File: config.mk
export PLATFORM = asap7
export DESIGN_NAME = uart_rx
export DESIGN_NICKNAME = d
export VERILOG_FILES = /design/src/rtl/uart_pkg.sv /design/src/rtl/baud_cnt.sv /design/src/rtl/uart_rx.sv
export SDC_FILE = /design/constraint.sdc
export NUM_CORES = 1
export LEC_CHECK = 0
export BUFFER_PORTS_ARGS = -buffer_cell BUFx2_ASAP7_75t_R
export CORE_UTILIZATION = 55
export CORNER = WC
export CTS_BUF_LIST = BUFx8_ASAP7_75t_R BUFx16f_ASAP7_75t_R
export DETAILED_ROUTE_END_ITERATION = 16
export PLACE_DENSITY = 0.75
export SKIP_CTS_REPAIR_TIMING = 1
export SLEW_MARGIN = 20
export SYNTH_ARGS = -nofsm -noshare
export SYNTH_HDL_FRONTEND = slang
export SYNTH_HIERARCHICAL = 1
export SYNTH_MINIMUM_KEEP_SIZE = 0
export SYNTH_SLANG_ARGS = --single-unit
File: constraint.sdc
# times in ps, capacitances in fF
create_clock -name CLK -period 950 [get_ports CLK]
set_input_delay 47.5 -clock CLK [delete_from_list [all_inputs] [get_ports CLK]]
set_output_delay 47.5 -clock CLK [all_outputs]
set_load 5 [all_outputs]
File: src/rtl/uart_pkg.sv
// Shared UART definitions: 8N1 frame constants and FSM state encodings.
package uart_pkg;

  localparam int unsigned DataBits = 8;
  localparam int unsigned StopBits = 1;

  typedef enum logic [1:0] {
    StIdle  = 2'd0,
    StStart = 2'd1,
    StData  = 2'd2,
    StStop  = 2'd3
  } uart_state_e;

endpackage

File: src/rtl/baud_cnt.sv
// Bit-period counter: counts 0..DIV-1 while enabled and wraps to 0.
module baud_cnt #(
  parameter int unsigned DIV  = 434,
  parameter int unsigned DIVW = 9
) (
  input  logic            clk_i,
  input  logic            rst_ni,
  input  logic            clr_i,
  input  logic            en_i,
  output logic [DIVW-1:0] cnt_o
);

  localparam logic [DIVW-1:0] LastCnt = DIVW'(DIV - 1);

  logic [DIVW-1:0] cnt_q, cnt_d;

  always_comb begin
    cnt_d = cnt_q;
    if (clr_i) begin
      cnt_d = '0;
    end else if (en_i) begin
      cnt_d = (cnt_q == LastCnt) ? '0 : cnt_q + DIVW'(1);
    end
  end

  always_ff @(posedge clk_i or negedge rst_ni) begin
    if (!rst_ni) begin
      cnt_q <= '0;
    end else begin
      cnt_q <= cnt_d;
    end
  end

  assign cnt_o = cnt_q;

endmodule

File: src/rtl/uart_rx.sv
// 8N1 UART receiver: synchronizes RXD, samples mid-bit, reports good bytes or framing errors.
module uart_rx
  import uart_pkg::*;
#(
  parameter int unsigned DIV  = 434,
  parameter int unsigned DIVW = 9
) (
  input  logic       CLK,
  input  logic       RST,
  input  logic       RXD,
  output logic [7:0] DATA,
  output logic       VALID,
  output logic       FERR,
  output logic       BUSY
);

  localparam logic [DIVW-1:0] HalfCnt = DIVW'(DIV / 2 - 1);
  localparam logic [DIVW-1:0] LastCnt = DIVW'(DIV - 1);
  localparam logic [2:0]      LastIdx = 3'(DataBits - 1);

  uart_state_e         state_q, state_d;
  logic [2:0]          idx_q, idx_d;
  logic [DataBits-1:0] shift_q, shift_d;
  logic [7:0]          data_q, data_d;
  logic                valid_q, valid_d;
  logic                ferr_q, ferr_d;
  logic                sync1_q, sync2_q, hist_q;
  logic [DIVW-1:0]     cnt;
  logic                cnt_clr;

  baud_cnt #(
    .DIV  (DIV),
    .DIVW (DIVW)
  ) u_baud_cnt (
    .clk_i  (CLK),
    .rst_ni (RST),
    .clr_i  (cnt_clr),
    .en_i   (state_q != StIdle),
    .cnt_o  (cnt)
  );

  always_comb begin
    state_d = state_q;
    idx_d   = idx_q;
    shift_d = shift_q;
    data_d  = data_q;
    valid_d = 1'b0;
    ferr_d  = 1'b0;
    cnt_clr = 1'b0;
    unique case (state_q)
      StIdle: begin
        // Only a high-to-low transition starts a frame; a line stuck low never does.
        if (hist_q && !sync2_q) begin
          cnt_clr = 1'b1;
          state_d = StStart;
        end
      end
      StStart: begin
        if (cnt == HalfCnt) begin
          if (sync2_q) begin
            state_d = StIdle;
          end else begin
            cnt_clr = 1'b1;
            idx_d   = '0;
            state_d = StData;
          end
        end
      end
      StData: begin
        if (cnt == LastCnt) begin
          shift_d = {sync2_q, shift_q[DataBits-1:1]};
          cnt_clr = 1'b1;
          idx_d   = idx_q + 3'd1;
          if (idx_q == LastIdx) begin
            state_d = StStop;
          end
        end
      end
      StStop: begin
        if (cnt == LastCnt) begin
          cnt_clr = 1'b1;
          state_d = StIdle;
          if (sync2_q) begin
            data_d  = shift_q;
            valid_d = 1'b1;
          end else begin
            ferr_d = 1'b1;
          end
        end
      end
      default: state_d = StIdle;
    endcase
  end

  always_ff @(posedge CLK or negedge RST) begin
    if (!RST) begin
      state_q <= StIdle;
      idx_q   <= '0;
      shift_q <= '0;
      data_q  <= '0;
      valid_q <= 1'b0;
      ferr_q  <= 1'b0;
      sync1_q <= 1'b1;
      sync2_q <= 1'b1;
      hist_q  <= 1'b1;
    end else begin
      state_q <= state_d;
      idx_q   <= idx_d;
      shift_q <= shift_d;
      data_q  <= data_d;
      valid_q <= valid_d;
      ferr_q  <= ferr_d;
      sync1_q <= RXD;
      sync2_q <= sync1_q;
      hist_q  <= sync2_q;
    end
  end

  assign DATA  = data_q;
  assign VALID = valid_q;
  assign FERR  = ferr_q;
  assign BUSY  = (state_q != StIdle);

endmodule

File: asap7_excerpts/config.mk
# Some lines of asap7/config.mk
# The design's config.mk overrides what is set with ?=.
export DONT_USE_CELLS          = *x1p*_ASAP7* *xp*_ASAP7*
export DONT_USE_CELLS          += SDF* ICG*
export IO_PLACER_H             ?= M4
export IO_PLACER_V             ?= M5
export PLACE_DENSITY ?= 0.60
export MIN_ROUTING_LAYER       ?= M2
export MIN_CLK_ROUTING_LAYER   ?= M4
export MAX_ROUTING_LAYER       ?= M7
File: asap7_excerpts/tech.lef
# Some lines of asap7/lef/asap7_tech_1x_201209.lef
LAYER M1
  TYPE ROUTING ;
  DIRECTION VERTICAL ;
  PITCH 0.036 ;
  WIDTH 0.018 ;
END M1
LAYER M2
  TYPE ROUTING ;
  DIRECTION HORIZONTAL ;
  WIDTH 0.018 ;
  PITCH 0.045 0.036 ;
END M2
LAYER M3
  TYPE ROUTING ;
  DIRECTION VERTICAL ;
  PITCH 0.036 ;
  WIDTH 0.018 ;
END M3
LAYER M4
  TYPE ROUTING ;
  DIRECTION HORIZONTAL ;
  PITCH 0.048 ;
  WIDTH 0.024 ;
END M4
LAYER M5
  TYPE ROUTING ;
  DIRECTION VERTICAL ;
  PITCH 0.048 ;
  WIDTH 0.024 ;
END M5
LAYER M6
  TYPE ROUTING ;
  DIRECTION HORIZONTAL ;
  PITCH 0.064 ;
  WIDTH 0.032 ;
END M6
LAYER M7
  TYPE ROUTING ;
  DIRECTION VERTICAL ;
  PITCH 0.064 ;
  WIDTH 0.032 ;
  TYPE ROUTING ;
  DIRECTION VERTICAL ;
END M7
# Some lines of asap7/lef/asap7sc7p5t_28_R_1x_220121a.lef
SITE asap7sc7p5t
  CLASS CORE ;
  SIZE 0.054 BY 0.270 ;
END asap7sc7p5t
File: asap7_excerpts/setRC.tcl
# Some lines of asap7/setRC.tcl
# Resistance in kohm and capacitance in fF, per um of wire. Final timing uses extracted values instead.
set_layer_rc -layer M2 -resistance 4.62311E-02 -capacitance 1.84542E-01
set_layer_rc -layer M3 -resistance 3.63251E-02 -capacitance 1.53955E-01
set_layer_rc -layer M4 -resistance 2.03083E-02 -capacitance 1.89434E-01
set_layer_rc -layer M5 -resistance 1.93005E-02 -capacitance 1.71593E-01
set_layer_rc -layer M6 -resistance 1.18619E-02 -capacitance 1.76146E-01
set_layer_rc -layer M7 -resistance 1.25311E-02 -capacitance 1.47030E-01
set_wire_rc -signal -resistance 3.23151E-02 -capacitance 1.73323E-01
set_wire_rc -clock -resistance 5.13971E-02 -capacitance 1.44549E-01
File: asap7_excerpts/cells.lib
/* Excerpt of the cell library that the flow read, with its values unchanged. Cells: for some kinds
   of gate, the type with the most instances after synthesis. Some cells of the worst setup path
   after layout are included. Delay tables are given for some arcs of that path. Of an arc's
   conditions, only those that set its delay on the path are kept. The other tables are samples, cut
   to their first index points. All files have the units and conditions of the first. Everything
   else is left out. */
/* asap7/lib/NLDM/asap7sc7p5t_INVBUF_RVT_SS_nldm_220122.lib.gz */
library (asap7sc7p5t_INVBUF_RVT_SS_nldm_211120) {
  delay_model : table_lookup;
  capacitive_load_unit (1,ff);
  leakage_power_unit : "1pW";
  time_unit : "1ps";
  voltage_unit : "1V";
  nom_temperature : 100;
  nom_voltage : 0.63;
  operating_conditions (PVT_0P63V_100C) {
    process : 1;
    temperature : 100;
    voltage : 0.63;
  }
  cell (INVx1_ASAP7_75t_R) {
    area : 0.04374;
    leakage_power () {
      value : 707.158;
    }
    pin (Y) {
      direction : output;
      function : "!A";
      max_capacitance : 46.08;
    }
    pin (A) {
      direction : input;
      capacitance : 0.578766;
    }
  }
}
/* asap7/lib/NLDM/asap7sc7p5t_OA_RVT_SS_nldm_211120.lib.gz */
library (asap7sc7p5t_OA_RVT_SS_nldm_211120) {
  lu_table_template (delay_template_7x7_x1) {
    variable_1 : input_net_transition;
    variable_2 : total_output_net_capacitance;
  }
  cell (OA211x2_ASAP7_75t_R) {
    area : 0.11664;
    pin (Y) {
      direction : output;
      function : "(A1 * B * C) + (A2 * B * C)";
      max_capacitance : 92.16;
      timing () {
        related_pin : "B";
        timing_sense : positive_unate;
        timing_type : combinational;
        when : "(A1 * !A2 * C)";
        cell_rise (delay_template_7x7_x1) {
          index_1 ("5, 10, 20, 40, 80, 160, 320");
          index_2 ("1.44, 2.88, 5.76, 11.52, 23.04, 46.08, 92.16");
          values ( \
            "38.8606, 45.3558, 56.3004, 75.8177, 113.157, 187.057, 334.455", \
            "40.259, 46.7814, 57.7156, 77.2451, 114.58, 188.487, 335.882", \
            "42.9015, 49.4173, 60.3467, 79.8734, 117.222, 191.123, 338.524", \
            "48.0849, 54.5806, 65.5004, 85.0264, 122.377, 196.284, 343.685", \
            "56.939, 63.5229, 74.5486, 94.1304, 131.513, 205.408, 352.821", \
            "69.511, 76.3504, 87.5727, 107.378, 145.106, 218.968, 366.325", \
            "85.0829, 92.5913, 104.281, 124.368, 161.913, 236.003, 383.517" \
          );
        }
      }
    }
    pin (A1) {
      direction : input;
      capacitance : 0.452518;
    }
    pin (A2) {
      direction : input;
      capacitance : 0.481403;
    }
    pin (B) {
      direction : input;
      capacitance : 0.364942;
    }
    pin (C) {
      direction : input;
      capacitance : 0.375156;
    }
  }
}
/* asap7/lib/NLDM/asap7sc7p5t_SEQ_RVT_SS_nldm_220123.lib */
library (asap7sc7p5t_SEQ_RVT_SS_nldm_220123) {
  lu_table_template (delay_template_7x7) {
    variable_1 : input_net_transition;
    variable_2 : total_output_net_capacitance;
  }
  power_lut_template (passive_power_template_7x1) {
    variable_1 : input_transition_time;
  }
  cell (DFFASRHQNx1_ASAP7_75t_R) {
    area : 0.37908;
    leakage_power () {
      value : 4004.39;
    }
    pin (QN) {
      direction : output;
      function : "IQN";
      max_capacitance : 46.08;
      timing () {
        related_pin : "CLK";
        timing_sense : non_unate;
        timing_type : rising_edge;
        cell_fall (delay_template_7x7) {
          index_1 ("5, 10, 20, 40, 80, 160, 320");
          index_2 ("0.72, 1.44, 2.88, 5.76, 11.52, 23.04, 46.08");
          values ( \
            "80.3453, 89.6984, 103.894, 124.444, 157.11, 215.258, 327.35", \
            "82.1774, 91.5516, 105.75, 126.286, 158.988, 217.08, 329.112", \
            "85.879, 95.2297, 109.433, 129.978, 162.66, 220.817, 332.963", \
            "92.7843, 102.134, 116.347, 136.878, 169.595, 227.733, 339.94", \
            "103.8, 113.186, 127.4, 147.952, 180.674, 238.76, 350.848", \
            "119.48, 128.851, 143.06, 163.615, 196.357, 254.443, 366.515", \
            "141.763, 151.05, 165.217, 185.76, 218.484, 276.574, 388.898" \
          );
        }
      }
    }
    pin (CLK) {
      direction : input;
      capacitance : 0.433982;
      internal_power () {
        when : "(!D * !RESETN * !SETN * !QN)";
        rise_power (passive_power_template_7x1) {
          index_1 ("5, 10");
          values ( \
            "0.212268, 0.210696" \
          );
        }
      }
    }
    pin (D) {
      direction : input;
      capacitance : 0.527811;
    }
    pin (RESETN) {
      direction : input;
      capacitance : 0.704025;
    }
    pin (SETN) {
      direction : input;
      capacitance : 1.02641;
    }
    ff (IQN,IQNN) {
      clear : "!SETN";
      clocked_on : "CLK";
      next_state : "!D";
      preset : "!RESETN";
    }
  }
}
/* asap7/lib/NLDM/asap7sc7p5t_SIMPLE_RVT_SS_nldm_211120.lib.gz */
library (asap7sc7p5t_SIMPLE_RVT_SS_nldm_211120) {
  lu_table_template (delay_template_7x7_x1) {
    variable_1 : input_net_transition;
    variable_2 : total_output_net_capacitance;
  }
  power_lut_template (power_template_7x7_x1) {
    variable_1 : input_transition_time;
    variable_2 : total_output_net_capacitance;
  }
  cell (AND2x2_ASAP7_75t_R) {
    area : 0.08748;
    leakage_power () {
      value : 2258.46;
    }
    pin (Y) {
      direction : output;
      function : "(A * B)";
      max_capacitance : 92.16;
      internal_power () {
        related_pin : "B";
        rise_power (power_template_7x7_x1) {
          index_1 ("5, 10, 20");
          index_2 ("1.44, 2.88");
          values ( \
            "0.138848, 0.144898", \
            "0.13715, 0.142799", \
            "0.133599, 0.138831" \
          );
        }
      }
    }
    pin (A) {
      direction : input;
      capacitance : 0.447496;
    }
    pin (B) {
      direction : input;
      capacitance : 0.490388;
    }
  }
  cell (OR3x2_ASAP7_75t_R) {
    area : 0.10206;
    pin (Y) {
      direction : output;
      function : "(A) + (B) + (C)";
      max_capacitance : 92.16;
      timing () {
        related_pin : "B";
        timing_sense : positive_unate;
        timing_type : combinational;
        cell_fall (delay_template_7x7_x1) {
          index_1 ("5, 10, 20, 40, 80, 160, 320");
          index_2 ("1.44, 2.88, 5.76, 11.52, 23.04, 46.08, 92.16");
          values ( \
            "53.0482, 59.4776, 69.5902, 86.3075, 115.956, 172.441, 284.269", \
            "54.2085, 60.6443, 70.8059, 87.5164, 117.149, 173.641, 285.449", \
            "56.3525, 62.7735, 72.9268, 89.6655, 119.319, 175.796, 287.619", \
            "60.5827, 67.0084, 77.1663, 93.875, 123.548, 180.038, 291.874", \
            "69.3493, 75.8327, 86.0612, 102.807, 132.52, 188.962, 300.766", \
            "82.1987, 88.9411, 99.6555, 116.986, 147.181, 203.794, 315.565", \
            "101.78, 109.084, 120.343, 138.316, 168.9, 226.076, 338.085" \
          );
        }
      }
    }
    pin (A) {
      direction : input;
      capacitance : 0.54974;
    }
    pin (B) {
      direction : input;
      capacitance : 0.50876;
    }
    pin (C) {
      direction : input;
      capacitance : 0.538296;
    }
  }
}
Word level (Yosys, flattened, before mapping)
Cells that the tools add are included.

storage, ports and cells
  flip-flop bits (word level) = 35
  input bits = 3
  output and inout bits = 11

cells by class
  $add $sub $neg = 2
  eq/ne operators = 12
  mux-type cells = 24
  reduce and logical (&&, ||, !) cells = 11

operators by type and width
  kind                 count
  $mux 9               3
  $mux 2               6
  $ne 2x2->1 const B   6
  $add 9x1->9 const B  1
  $eq 9x8->1 const B   1
  $eq 9x9->1 const B   1
  $mux 1               9
  $mux 3               3
  $pmux 2 s4           1
  $pmux 3 s2           1
  $reduce_bool 2->1    3
  $reduce_and 5->1     1
  $eq 2x2->1 const B   2
  $reduce_and 4->1     1
  $add 3x1->3 const B  1
  $eq 3x3->1 const B   1
  $pmux 1 s3           1
  $reduce_and 3->1     1
  $eq 2x1->1 const B   1
  $logic_not 2->1      1
  $reduce_and 2->1     1
  $reduce_or 2->1      1
  $logic_and 1x1->1    1
  $logic_not 1->1      1

Logic depth before layout (Yosys ltp)
  depth in word-level cells = 5
  gate-level depth with buffers = 12
  depth with buffers taken out = 10

Hierarchy
The synthesis kept the hierarchy.

modules (own cells, without submodules)
  module    instances  cells each  area an instance (µm²)
  uart_rx   1          131         19.523
  baud_cnt  1          54          7.538

Least setup slack after synthesis
Ideal clock, no wire load.

  kind = flip-flop to flip-flop
  from = reg u_baud_cnt.cnt_q[0] (netlist: u_baud_cnt/cnt_o[0])
  to = reg u_baud_cnt.cnt_q[7] (netlist: u_baud_cnt/cnt_o[7])
  setup time = 32.4 ps
  arrival time = 533.3 ps
  setup slack = 384.2 ps
  stages on the path, launching flop included = 13
  period minus slack after synthesis = 565.8 ps
  path through = DFFASRHQNx1 > BUFx6f > INVx1 > INVx1 > OR5x1 > OR2x2 > BUFx6f > OAI22x1 > NOR2x1 > OR3x2 > OAI21x1 > OA211x2 > BUFx6f

between the ends
  cells in the longest elaborated chain, start to end = 4
  elaborated cells on any way between the ends = 10

RTL lines
  element                                             RTL line                                     source
  start, declared                                     baud_cnt.sv:15                               logic [DIVW-1:0] cnt_q, cnt_d;
  start signal, assigned                              baud_cnt.sv:30                               cnt_q <= cnt_d;
  $eq 9x8->1 / $eq 9x9->1 (equally long branches)     uart_rx.sv:59, uart_rx.sv:70, uart_rx.sv:80
  $mux 1, on equally long branches                    uart_rx.sv:59, uart_rx.sv:70, uart_rx.sv:80
  $pmux 1 s3 (*)                                      uart_rx.sv:50                                unique case (state_q)
  via cnt_clr                                         uart_rx.sv:29                                logic cnt_clr;
  $mux 9 / $reduce_bool 2->1 (equally long branches)  n/a

Mark *: on every way through the listed nets, which the timed path passes. The rest lies on a longest branch. The select of a mux whose other input is x is not followed.
A chain may end at the register's enable or synchronous reset.

Worst setup path after layout
Ends and elaborated chain as after synthesis.

The excerpt's cells in the synthesized netlist
cells by type
  cell              count  total area (µm²)
  DFFASRHQNx1       35     13.268
  INVx1             30     1.312
  AND2x2            18     1.575
  OA211x2           2      0.233
  OR3x2             1      0.102
  other types (26)  99     10.570
  total             185    27.060

Cell delays on the worst setup path of the routed design
With extracted wires. A load is pins plus wire; the timer also models wire resistance, so a delay can differ from the table's value at that load.

start of the path
  kind = flip-flop to flip-flop
  launch clock arrival = 66.2 ps

arc by arc
  cell         pins       edges         input wire delay (ps)  slew at the input (ps)  fanout  output load (fF)  cell delay (ps)
  DFFASRHQNx1  CLK to QN  rise to fall  0.0                    21.7                    8       6.52              134.7
  INVx1        A to Y     fall to rise  0.5                    96.3                    2       1.17              34.7
  INVx1        A to Y     rise to fall  0.0                    42.1                    2       1.08              21.1
  OR5x1        C to Y     fall to fall  0.1                    21.5                    4       2.37              84.6
  OR2x2        B to Y     fall to fall  0.1                    44.5                    6       7.23              63.5
  OAI22x1      B1 to Y    fall to rise  0.5                    49.2                    2       1.79              35.0
  NOR2x1       A to Y     rise to fall  0.2                    63.8                    4       2.76              43.0
  OR3x2        B to Y     fall to fall  0.2                    50.3                    6       5.24              77.3
  OAI21x1      A2 to Y    fall to rise  0.5                    44.2                    1       0.52              22.1
  OA211x2      B to Y     rise to rise  0.0                    31.2                    1       0.58              41.9

end of the path
  arrival time = 626.4 ps
  required time = 989.5 ps
  setup slack = 363.1 ps

==> results.cfg <==
[outcome]
status = complete, no violations

[setup_path]
crit_type = flop to flop
max_stage_delay_ps = 135
cpMostUsedCell = INVx1
cp-end-kind = flop
start_kind = flop
crit_fanout = 8
critPathSlowestCell = DFFASRHQNx1
cp.required_ps = 989
crit_arrival_ps = 626
path_cells = INVx1 -> INVx1 -> OR5x1 -> OR2x2 -> OAI22x1 -> NOR2x1 -> OR3x2 -> OAI21x1 -> OA211x2

[cells_and_area]
drive_above_1_share_pct = 30.9
diodes = 0
multi_input_area_um2 = 11.2
ff_latch_area_um2 = 13.3
fill_cells = 258
utilization_pct = 67.0
synthToLayoutAreaGrowth_pct = 16.5
fin_nets = 238

[logic_synthesis]
synth_top_cell_area_share_pct = 49.0
ys_top_cells_by_area = DFFASRHQNx1 49%, AOI21x1 6.9%, AND2x2 5.8%, INVx1 4.8%, OR3x1 2.9%
syn-cell-area_um2 = 27.1
yosysMostFrequentCell = DFFASRHQNx1
synth.yosys.warnings = 33
yosysUniqueCellTypes = 31
async_reset_ff_share_pct = 100
syn_area_per_cell_um2 = 0.146
synth_cells = 185
ys_ff_latch = 35
ys.flop_type = DFFASRHQNx1
netlist_top_cells_count = 35 x DFFASRHQNx1, 30 x INVx1, 18 x AND2x2
synth_top_cell_by_area = DFFASRHQNx1
seq_area_frac_synth_pct = 49.0

[timing]
period_share_pct = 61.8
hold_viol_final = 0
rsz0062_at_grt = no
tightest_slew_ps = 154
fin_setup_tns_ps = 0
period_needed_ps = 587
fmax_mhz = 1700
finalSetupViolations = 0
slew_viol_final = 0
max_slew_margin_pct = 51.7
skew_ps = 2.99

[detailed_routing]
drt_first_pass_iters = 2
via_count = 1669
routedWlPerCell_um = 1.38
routed_wl_um = 396
dr.first_iter.drc_count = 20
vias_per_cell = 5.84
final_antenna_net_count = 0
drc = 0

[grt]
track_usage_pct = 6.57
gr-usage-m2_pct = 14.1
grt_max_degree = 36
grt_use_m3_pct = 13.7
grt_pass1_vias = 1524
gr-total-overflow = 0
grt_pass1_wl_um = 670
top_usage_layer = M2
m4_usage_pct = 2.71

[pwr]
p_switching_mw = 0.0321
switching_share_pct = 34.6
p_int_mw = 0.0602
leakage_nw = 324
comb_power_share_pct = 31.2
powerDensity_nw_per_um2 = 2940
p_clk_share_pct = 28.4
ir_drop_mv = 0.852
p_seq_share_pct = 40.4

[die]
placementRows = 25
core_um2 = 47.0
die_h_um = 9.01
io_pins = 14
die_area_um2 = 81.3
die_w_um = 9.01
start_util_pct = 57.5

[clock_network]
cts_made_buffers = 5
cts.path.max_buffers = 2
cts_tree = done
root_buffer = BUFx8
clkTransAtPathRegs_ps = 22
clk_latency_ps = 66
cts_sinks = 35
htreeDepth = 2

[place]
gp_congestion = 0.504
port-buffer-count = 13
dp_hpwl_um = 291

[worst_hold_path]
hp-class = input pin to flop

[flow_run]
maxCapViolations = 0
[path summary, 6_finish.rpt]
check                                                start                               to  slack [ps]  cells after the start
setup / recovery           u_baud_cnt/cnt_o[0]$_DFFE_PN0P_  u_baud_cnt/cnt_o[7]$_DFFE_PN0P_         363                      9
hold / removal                                         RXD                sync1_q$_DFF_PN1_           8                      2
setup reg to reg           u_baud_cnt/cnt_o[0]$_DFFE_PN0P_  u_baud_cnt/cnt_o[7]$_DFFE_PN0P_         363                      9
min in group asynchronous                              RST             idx_q[1]$_DFFE_PN0P_          10                      2
hold reg to reg                          sync1_q$_DFF_PN1_                sync2_q$_DFF_PN1_          70                      1
max in group asynchronous                              RST                 hist_q$_DFF_PN1_         801                      4
[flip-flops by register name, summed over array words and instances, names as in the netlist]
register	cells
sync2_q	1
hist_q	1
VALID	1
idx_q	3
state_q	2
FERR	1
u_baud_cnt/cnt_o	9
shift_q	8
sync1_q	1
DATA	8
[critical path: cells and delay by family, from the launching register on]
kind / cells / cell delay (ps)
DFF: 1 / 135
and+or+nand+nor: 4 / 268
buffers and inverters: 2 / 56
AOI/OAI and AO/OA: 3 / 99
[area by class of cell]
class / count / share of cell area [%]
Clock inverter: 3 / 0.601
Tie cell: 35 / 4.86
Clock buffer: 5 / 2.78
Tap cell: 50 / 4.63
Timing Repair Buffer: 17 / 4.39
Multi-Input combinational cell: 105 / 35.4
Inverter: 36 / 5.27
Sequential cell: 35 / 42.1
[layout by cell type (no fill, tap or decap), types with 4 or more instances in the layout]
cell,count
INVx2,7
OR2x2,5
TIEHIx1,35
AOI21x1,16
NAND2x1,5
NOR2x1,4
DFFASRHQNx1,35
BUFx8,5
INVx1,31
OR3x1,9
AND3x1,6
BUFx2,15
AND2x2,18
OA21x2,6
OR4x1,7
OAI21x1,4
[per-layer routing]
metal	wire length [um]	share of wire [%]
M4	33	8.3
M2	146	37
M5	5	1.3
M3	210	53
M6	0	0
M7	0	0
[per-stage QoR]
step	worst slack, ps	power (mW)	cell area (um^2)	hold slack, ps	std cells
finish	363	0.0926	31.5	7.78	286
global route	347	0.0958	31.5	6.78	286
CTS	366	0.0926	31.1	-18.9	282
detailed placement	367	0.0660	30.0	55.0	274
global placement	376	0.0658	30.0	54.3	274
floorplan	384	0.0654	28.5	4.66	218
[kinds of logic (layout without fill, tap and decap cells)]
| logic type | after synthesis | after routing | synth area share (%) |
|---|---|---|---|
| other cells | 2 | 35 | 0.323 |
| simple gates | 64 | 64 | 22.8 |
| compound gates | 37 | 37 | 16.0 |
| xor+xnor | 4 | 4 | 2.42 |
| buf+inv | 43 | 61 | 9.43 |
| flops | 35 | 35 | 49.0 |
[power by group through the flow]
stage	clock network, mW	registers, mW	logic, mW
4_1_cts	0.0268	0.0373	0.0285
3_5_place_dp	0	0.0378	0.0282
6_report	0.0263	0.0374	0.0289
5_1_grt	0.0277	0.0378	0.0303
3_3_place_gp	0	0.0377	0.0280
2_1_floorplan	0	0.0349	0.0305
No activity file was read; power rests on OpenSTA's default activity.
